--- src/rtl/var_delay_pkg.sv ---
// Shared constants and helpers for the programmable sample delay line.
// Keeps the delay-select width and the load-time clamp rule in one place.
package var_delay_pkg;

   localparam int DEFAULT_WIDTH       = 34;
   localparam int DEFAULT_MAX_DEPTH   = 16;
   localparam int DEFAULT_RESET_DELAY = 5;

   function automatic int depthWidth(input int maxDepth);
      return $clog2(maxDepth + 1);
   endfunction

   // A zero request would leave no stage to read, so it becomes one cycle.
   function automatic int clampDelay(input int sel, input int maxDepth);
      if (sel < 1) begin
         return 1;
      end
      if (sel > maxDepth) begin
         return maxDepth;
      end
      return sel;
   endfunction

endpackage

--- src/rtl/var_delay_path_stage.sv ---
// One tagged storage stage of the delay line: WIDTH data bits plus a valid bit,
// with shift enable and a synchronous valid-clear that leaves data untouched.
module delay_stage #(
   parameter int WIDTH = 34
) (
   input  logic           clk_i,
   input  logic           rst_ni,
   input  logic           en_i,
   input  logic           clr_i,
   input  logic [WIDTH:0] d_i,
   output logic [WIDTH:0] q_o
);

   logic [WIDTH-1:0] data_q;
   logic             valid_q;

   always_ff @(posedge clk_i or negedge rst_ni) begin
      if (!rst_ni) begin
         data_q  <= '0;
         valid_q <= 1'b0;
      end else begin
         if (en_i) begin
            data_q <= d_i[WIDTH:1];
         end
         if (clr_i) begin
            valid_q <= 1'b0;
         end else if (en_i) begin
            valid_q <= d_i[0];
         end
      end
   end

   assign q_o = {data_q, valid_q};

endmodule

--- src/rtl/var_delay_path.sv ---
// Runtime-programmable delay line aligning sample values with control paths.
// The output is read straight from stage D-1, so latency is D enabled cycles.
import var_delay_pkg::*;

module var_delay_path #(
   parameter int WIDTH       = DEFAULT_WIDTH,
   parameter int MAX_DEPTH   = DEFAULT_MAX_DEPTH,
   parameter int RESET_DELAY = DEFAULT_RESET_DELAY,
   localparam int DEPTH_W    = depthWidth(MAX_DEPTH)
) (
   input  logic               Clock,
   input  logic               Reset_n,
   input  logic               Enable,
   input  logic [WIDTH-1:0]   VDin,
   input  logic               VDin_valid,
   input  logic [DEPTH_W-1:0] Delay_sel,
   input  logic               Delay_load,
   input  logic               Flush,
   output logic [WIDTH-1:0]   VDout,
   output logic               VDout_valid,
   output logic               Busy,
   output logic [DEPTH_W-1:0] Delay_cur
);

   localparam int IDX_W = (MAX_DEPTH > 1) ? $clog2(MAX_DEPTH) : 1;

   logic [DEPTH_W-1:0] delay_q, delay_d;
   logic [DEPTH_W-1:0] settle_q, settle_d;
   logic [DEPTH_W-1:0] delayClamped;
   logic [IDX_W-1:0]   outIdx;

   logic [MAX_DEPTH-1:0][WIDTH:0] stageIn;
   logic [MAX_DEPTH-1:0][WIDTH:0] stageOut;
   logic [MAX_DEPTH-1:0]          stageClr;

   assign delayClamped = DEPTH_W'(clampDelay(int'(Delay_sel), MAX_DEPTH));

   // A load restarts the settle count even if a previous refill is still running.
   always_comb begin
      delay_d  = delay_q;
      settle_d = settle_q;
      if (Delay_load) begin
         delay_d  = delayClamped;
         settle_d = delayClamped - 1'b1;
      end else if (Enable && (settle_q != '0)) begin
         settle_d = settle_q - 1'b1;
      end
   end

   always_ff @(posedge Clock or negedge Reset_n) begin
      if (!Reset_n) begin
         delay_q  <= DEPTH_W'(RESET_DELAY);
         settle_q <= '0;
      end else begin
         delay_q  <= delay_d;
         settle_q <= settle_d;
      end
   end

   // Stage0 keeps a sample captured on a load edge unless the shift is stalled or a flush drops it.
   assign stageClr[0] = Flush | (Delay_load & ~Enable);

   for (genvar k = 0; k < MAX_DEPTH; k++) begin : gStage
      if (k == 0) begin : gHead
         assign stageIn[k] = {VDin, VDin_valid};
      end else begin : gBody
         assign stageIn[k]  = stageOut[k-1];
         assign stageClr[k] = Flush | Delay_load;
      end

      delay_stage #(
         .WIDTH (WIDTH)
      ) uStage (
         .clk_i  (Clock),
         .rst_ni (Reset_n),
         .en_i   (Enable),
         .clr_i  (stageClr[k]),
         .d_i    (stageIn[k]),
         .q_o    (stageOut[k])
      );
   end

   assign outIdx                = IDX_W'(delay_q - 1'b1);
   assign {VDout, VDout_valid}  = stageOut[outIdx];
   assign Busy                  = (settle_q != '0);
   assign Delay_cur             = delay_q;

endmodule

--- config.mk ---
export PLATFORM = asap7
export DESIGN_NAME = var_delay_path
export DESIGN_NICKNAME = d
export VERILOG_FILES = /design/src/rtl/var_delay_pkg.sv /design/src/rtl/var_delay_path_stage.sv /design/src/rtl/var_delay_path.sv
export SDC_FILE = /design/constraint.sdc
export NUM_CORES = 1
export LEC_CHECK = 0
export BUFFER_PORTS_ARGS = -buffer_cell BUFx2_ASAP7_75t_R
export CORE_ASPECT_RATIO = 1.75
export CORE_UTILIZATION = 57
export CORNER = TC
export CTS_CLUSTER_DIAMETER = 15
export DETAILED_ROUTE_END_ITERATION = 10
export HOLD_SLACK_MARGIN = 10.0
export PLACE_DENSITY = 0.89
export REMOVE_ABC_BUFFERS = 1
export SLEW_MARGIN = 20
export SYNTH_ARGS = -nofsm -noshare
export SYNTH_HDL_FRONTEND = slang
export SYNTH_SLANG_ARGS = --single-unit
--- constraint.sdc ---
# times in ps, capacitances in fF
create_clock -name Clock -period 270 [get_ports Clock]
set_clock_uncertainty 10 [all_clocks]
set_input_delay 27 -clock Clock [delete_from_list [all_inputs] [get_ports Clock]]
set_output_delay 27 -clock Clock [all_outputs]
set_load 5 [all_outputs]
==> results of run 1 <==
[cell type report]
type	count	area [um2]	share of cell area, %
inverter	286	12.8	2.51
timing repair buffer	536	55.0	10.8
sequential	570	216	42.4
multi-input combinational	1779	182	35.7
tap	266	7.76	1.52
clock inverter	9	1.05	0.206
clock buffer	38	10.2	1.99
tie	570	24.9	4.89
[flip-flops by register name, indices dropped and copies added (netlist names)]
name and flops:
gStage.uStage.valid_q 16, Delay_cur 5, settle_q 5, gStage.uStage.data_q 544
[power by group through the flow]
stage,clock (W),combinational (W),sequential (W)
after global routing,0.00173,0.00223,0.00304
after global placement,0,0.00194,0.00306
after floorplan,0,0.00149,0.00308
after CTS,0.00166,0.00209,0.00302
final,0.00167,0.00215,0.00302
after detailed placement,0,0.00196,0.00307
[layer usage]
layer  vias to the layer above  GRT usage, %
M7                           -             0
M6                           0             0
M5                           0          2.59
M4                         201          1.58
M3                        2490          29.4
M2                       16916          28.1
M1                       10817             -
[metrics by stage]
| stage | util [%] | power (W) | std cells | setup WS (ps) |
|---|---|---|---|---|
| detailed placement | 64.0 | 0.00503 | 3768 | -75.1 |
| global placement | 64.0 | 0.00501 | 3768 | -71.3 |
| floorplan | - | 0.00457 | 3205 | -1860 |
| finish | 68.8 | 0.00684 | 4054 | -186 |
| global route | 68.8 | 0.00700 | 4054 | -196 |
| CTS | 68.3 | 0.00677 | 4040 | -172 |
[cell families (layout without fill, tap and decap cells)]
family	after synthesis	after routing
compound gates	980	980
other cells	1	570
xor+xnor	3	3
buf+inv	511	869
flops	570	570
simple gates	796	796
[cell usage in the layout (no fill, tap or decap), types with 3 or more instances in the layout]
cell,instances
NOR2x2,4
BUFx3,164
BUFx4f,5
INVx6,3
AOI21x1,42
OR4x1,8
OAI21x1,18
TIEHIx1,570
INVx1,280
AO22x2,3
INVx4,6
BUFx2,254
AO221x1,27
BUFx12f,21
OA211x2,56
OR3x1,29
BUFx16f,26
AND2x4,9
AND2x2,134
NOR2x1,47
AO21x1,167
OAI22x1,37
BUFx24,6
AND3x1,6
OA31x2,8
OA22x2,60
AO32x1,20
DFFASRHQNx1,570
OR2x2,6
OA222x2,61
NAND2x2,3
BUFx8,13
OA21x2,480
NAND2x1,543
BUFx10,10
BUFx6f,75
[synthesized netlist by cell type, types with 7 or more instances]
cell type | count | share of area (%)
AND2x2 | 142 | 2.9
AND3x1 | 7 | 0.14
AO21x1 | 167 | 3.4
AO221x1 | 27 | 0.92
AO32x1 | 20 | 0.55
AOI21x1 | 42 | 1.1
BUFx2 | 203 | 3.5
BUFx3 | 10 | 0.20
BUFx6f | 7 | 0.24
DFFASRHQNx1 | 570 | 51
INVx1 | 281 | 2.9
NAND2x1 | 545 | 11
NOR2x1 | 51 | 1.0
OA211x2 | 56 | 1.5
OA21x2 | 480 | 11
OA222x2 | 61 | 2.5
OA22x2 | 60 | 2.0
OA31x2 | 8 | 0.41
OAI21x1 | 18 | 0.49
OAI22x1 | 37 | 1.3
OR2x2 | 8 | 0.16
OR3x1 | 29 | 0.59
OR4x1 | 8 | 0.19
[final timing paths]
path	end	slack (ps)	cells past startpoint
min in group Clock	gStage[0].uStage.data_q[32]	11	7
setup / recovery	VDout[26]	-186	8
max in group asynchronous	gStage[8].uStage.data_q[21]	50	6
hold reg to reg	gStage[15].uStage.valid_q	48	1
hold / removal	Delay_cur[4]	10	5
setup reg to reg	settle_q[3]	4	6
[repair_timing]
action                     in CTS  in global routing
resized for setup             100                 48
pin swaps                       6                 33
setup buffers                   9                  9
hold endpoints to repair      690                  0
setup endpoints to repair      40                 40
gates cloned                    6                  6
hold buffers                  210                  0
[critical path, stage by stage (launching register included)]
cell	delay [ps]
DFFASRHQNx1	78
BUFx3	37
AND2x2	25
AND2x4	25
BUFx12f	22
OA222x2	41
AO221x1	37
OAI21x1	14
BUFx6f	23
==> flow_summary_export.csv, run 1 <==
group,metric,value,unit
cts,clock_sinks,570,
timing,tightest_slew,225,ps
critical_path,cp_max_fo,25,
route,drc,0,
job,drv_cap,0,
cts,htree_levels,1,
yosys,ys_async_sr_fraction,100,%
critical_path,crit_start,"Delay_cur[1]",
cts,clk_pin_slew_worst_paths,20,ps
critical_path,critical_path_class,"reg2out",
power,ir_drop,0.00974,V
place,placed_area,474,um2
timing,worst_slack,-186,ps
floorplanning,design.die.area,867,um2
run_status,failed_checks,"negative setup slack",
yosys,synth-simple-area-share,16.4,%
floorplanning,start_util,57.7,%
place,numPortBuffers,85,
global_route,grt_pass1_wl,14600,um
yosys,synth_xor_area_share,0.113,%
global_route,grt_max_degree,100,
power,sw_frac_of_total,32.4,%
cts,cts_buffer_depth,3,
power,pwr-share-clk,24.4,%
route,wl_m2,2650,um
floorplanning,core_area,741,um2
global_route,track_usage,12.7,%
route,drt_iter0_markers,892,
power,p_leak,382,nW
layout,n_fill_cell,3244,
yosys,synth_comb_area_leader,"compound AO/OA/AOI/OAI gates",
power,p_seq_share,44.2,%
floorplanning,die_y,38.2,um
critical_path,reg2reg_from,"settle_q[1]",
power,internal_power,0.00462,W
route,wl_m4,1220,um
layout,synthToLayoutAreaGrowth,19.4,%
floorplanning,ioPinCount,86,
critical_path,crit_arrival,419,ps
route,wl_per_cell,2.34,um
yosys,synth-main-ff-cell,"DFFASRHQNx1",
route,num_vias,30424,
cts,cts_tree,"built",
timing,fmax,2.19,GHz
timing,min_period,456,ps
layout,nets,3815,
place,place_congestion,0.601,
place,dpl.hpwl,5970,um
timing,slew_headroom,29.8,%
route,first_pass_iters,5,
power,p_per_area,13400,nW/um2
yosys,synth-compound-area-share,25.9,%
timing,finalCritPeriodShare,169,%
yosys,syn_area,427,um2
yosys,synth-adder-area-share,0,%
yosys,ys_seq_area_share,50.6,%
critical_path,worst_setup_path_end_kind,"output pin",
run_status,status,"finished, violations left",
route,m3WireLength,5320,um
cts,numCtsBuffers,27,
critical_path,critical_path_required,233,ps
layout,drive_gt1_share,37.5,%
route,postRouteAntennaNets,0,
cts,root_buffer,"BUFx8",
yosys,synth_seq_cells,570,
timing,hold_slack,9.87,ps
layout,num_antenna_cells,0,
route,viasPerCell,7.50,
power,p_comb_share,31.4,%
critical_path,setup.worst_path.start_class,"flip-flop",
timing,tns,-6453,ps
route,top_layer,"M5",
route,wl,9470,um
yosys,avgSynthCellArea,0.149,um2
yosys,synthesis.instances,2861,
floorplanning,rows,133,
worst_hold_path,holdCritPathClass,"in2async",
layout,final_area,510,um2
yosys,ys_types,37,
global_route,grt_overflow_total,0,
yosys,synth-warning-count,1,
global_route,grt_pass1_vias,27810,
timing,setup_viol,40,
power,power.switching,0.00221,W
timing,rsz0062_at_grt,"true",
timing,maxSlewViolCount,0,
timing,finalHoldViolations,0,
cts,clk_latency,102,ps
floorplanning,die_w,22.7,um
Note: power is estimated with default switching activity, not from simulation.
==> run 2, diff against run 1 <==
--- a/config.mk
+++ b/config.mk
@@ -7,12 +7,12 @@
 export LEC_CHECK = 0
 export BUFFER_PORTS_ARGS = -buffer_cell BUFx2_ASAP7_75t_R
 export CORE_ASPECT_RATIO = 1.75
-export CORE_UTILIZATION = 57
+export CORE_UTILIZATION = 25
 export CORNER = TC
 export CTS_CLUSTER_DIAMETER = 15
 export DETAILED_ROUTE_END_ITERATION = 10
 export HOLD_SLACK_MARGIN = 10.0
-export PLACE_DENSITY = 0.89
+export PLACE_DENSITY = 0.52
 export REMOVE_ABC_BUFFERS = 1
 export SLEW_MARGIN = 20
 export SYNTH_ARGS = -nofsm -noshare
==> run 2 against run 1 <==
Effect of this change: the run still ends with negative setup slack unresolved; routed wire length rose by 17%; global-route usage decreased by 5.9 points; critical path depth rose by 1; die area increased by 120%; final area up 4.2%; clock power rose by 25%; largest cell class unchanged.
==> flow_summary_export.csv, run 2 (same netlist as run 1, synthesis figures left out) <==
group,metric,value,unit
route,drc,0,
power,p_leak,407,nW
layout,synthToLayoutAreaGrowth,24.4,%
layout,layout_common_cells,"DFFASRHQNx1, TIEHIx1, NAND2x1",
floorplanning,ioPinCount,86,
cts,clk_pin_slew_worst_paths,18,ps
route,num_vias,30365,
critical_path,critical_path_required,233,ps
cts,cts_buffer_depth,3,
layout,reg_top3,"gStage.uStage.data_q x544, gStage.uStage.valid_q x16",
critical_path,critical-path-max-stage-delay,62,ps
cts,cts_tree,"built",
critical_path,critPathSlowestCell,"DFFASRHQNx1",
critical_path,critical_path_class,"reg2out",
floorplanning,core_area,1700,um2
power,finalPower,0.00736,W
floorplanning,die_y,56.7,um
critical_path,crit_arrival,402,ps
floorplanning,rows,202,
cts,htree_levels,1,
floorplanning,die_w,33.2,um
layout,nets,3901,
layout,n_fill_cell,7891,
run_status,status,"finished, violations left",
global_route,track_usage,6.88,%
timing,finalHoldViolations,0,
floorplanning,start_util,25.1,%
power,ir_drop,0.00611,V
critical_path,worst_setup_path_end_kind,"output pin",
timing,tightest_slew,172,ps
timing,maxSlewViolCount,0,
timing,worst_slack,-169,ps
cts,numCtsBuffers,28,
critical_path,cp_max_fo,6,
timing,min_period,439,ps
worst_hold_path,holdCritPathClass,"in2reg",
place,place_congestion,0.553,
route,viasPerCell,6.93,
place,post-place-cells,4082,
global_route,grt_max_degree,71,
cts,clock_sinks,570,
global_route,grt_pass1_wl,16400,um
layout,top_register,"gStage.uStage.data_q",
floorplanning,design.die.area,1880,um2
timing,setup_viol,40,
route,wl,11100,um
route,drt_iter0_markers,571,
place,numPortBuffers,85,
power,p_per_area,13800,nW/um2
global_route,grt_pass1_vias,27888,
route,wl_per_cell,2.54,um
timing,fmax,2.28,GHz
timing,rsz0062_at_grt,"true",
cts,root_buffer,"BUFx16f",
layout,final_util,31.2,%
layout,num_antenna_cells,0,
timing,finalCritPeriodShare,163,%
layout,final_cells,4384,
job,drv_cap,0,
route,postRouteAntennaNets,0,
place,dpl.hpwl,7180,um
run_status,failed_checks,"negative setup slack",
layout,drive_gt1_share,39.0,%
layout,largest_register_ff_count,544,
global_route,grt_overflow_total,0,
cts,clk_latency,94,ps
critical_path,path_cells,"BUFx3 > BUFx12f > AND2x4 > AND2x4 > OR2x6 > BUFx12f > OR4x1 > AO32x1 > BUFx3",
timing,slew_headroom,46.3,%
critical_path,setup.worst_path.start_class,"flip-flop",
route,first_pass_iters,4,
run 2: cell count changes in the layout (fill, tap and decap cells not counted), sizes merged:
cell,delta
BUF,+90
AND2,+1
CKINVDC,-1
run 2: worst max-delay path, delay by kind of cell (launching register included):
family	cells	cell delay [ps]
buffers and inverters	4	100
AND/OR/NAND/NOR	4	110
flip-flops	1	62
AO/OA/AOI/OAI	1	38
run 2: area by class of cell:
cell class / count / area, um2 / area share, %
sequential: 570 / 216 / 40.7
multi-input combinational: 1780 / 182 / 34.3
timing repair buffer: 620 / 65.2 / 12.3
tie: 570 / 24.9 / 4.69
tap: 506 / 14.8 / 2.78
clock buffer: 44 / 14.5 / 2.74
inverter: 286 / 12.9 / 2.43
clock inverter: 8 / 0.685 / 0.129
run 2: worst paths after layout:
path                       cells after the start  slack, ps                            to                      start
setup / recovery                               9       -169                     VDout[11]               Delay_cur[1]
hold / removal                                 6         20   gStage[0].uStage.data_q[33]                   VDin[33]
setup reg to reg                               6         14                   settle_q[3]                settle_q[4]
hold reg to reg                                1         47     gStage[15].uStage.valid_q  gStage[15].uStage.valid_q
max in group asynchronous                     11         44  gStage[12].uStage.data_q[19]                    Reset_n
min in group asynchronous                      7         26   gStage[1].uStage.data_q[14]                    Reset_n
run 2: where the power goes:
part | switching [W] | internal (W) | leakage (nW)
registers | 0.000305 | 0.00271 | 110
clock network | 0.000890 | 0.00120 | 23.9
logic | 0.00108 | 0.00117 | 273
run 2: routing by layer:
metal	part of all wire, %	routed length (um)	GRT usage, %	up-vias
M1	-	-	-	10994
M2	37	4150	14.9	18212
M3	57	6300	16.4	1042
M4	4.5	506	0.632	115
M5	1.5	172	0.949	2
M6	0	0	0	0
M7	0	0	0	-
run 2: repair_timing:
action	CTS	global route
hold endpoints to repair	634	1
resized for setup	163	45
setup buffers	14	10
pin swaps	27	22
cloned	11	5
hold buffers	208	2
endpoints found under the setup margin	40	41
run 2: through the flow:
step | cell area [um2] | hold slack (ps) | setup TNS, ps | setup slack [ps]
floorplan | 435 | -9.67 | -468003 | -1860
global placement | 488 | 18.6 | -2582 | -85.4
detailed placement | 488 | 19.3 | -2640 | -85.7
CTS | 527 | 10.0 | -6128 | -177
global route | 531 | 12.4 | -6444 | -186
finish | 531 | 19.8 | -5773 | -169
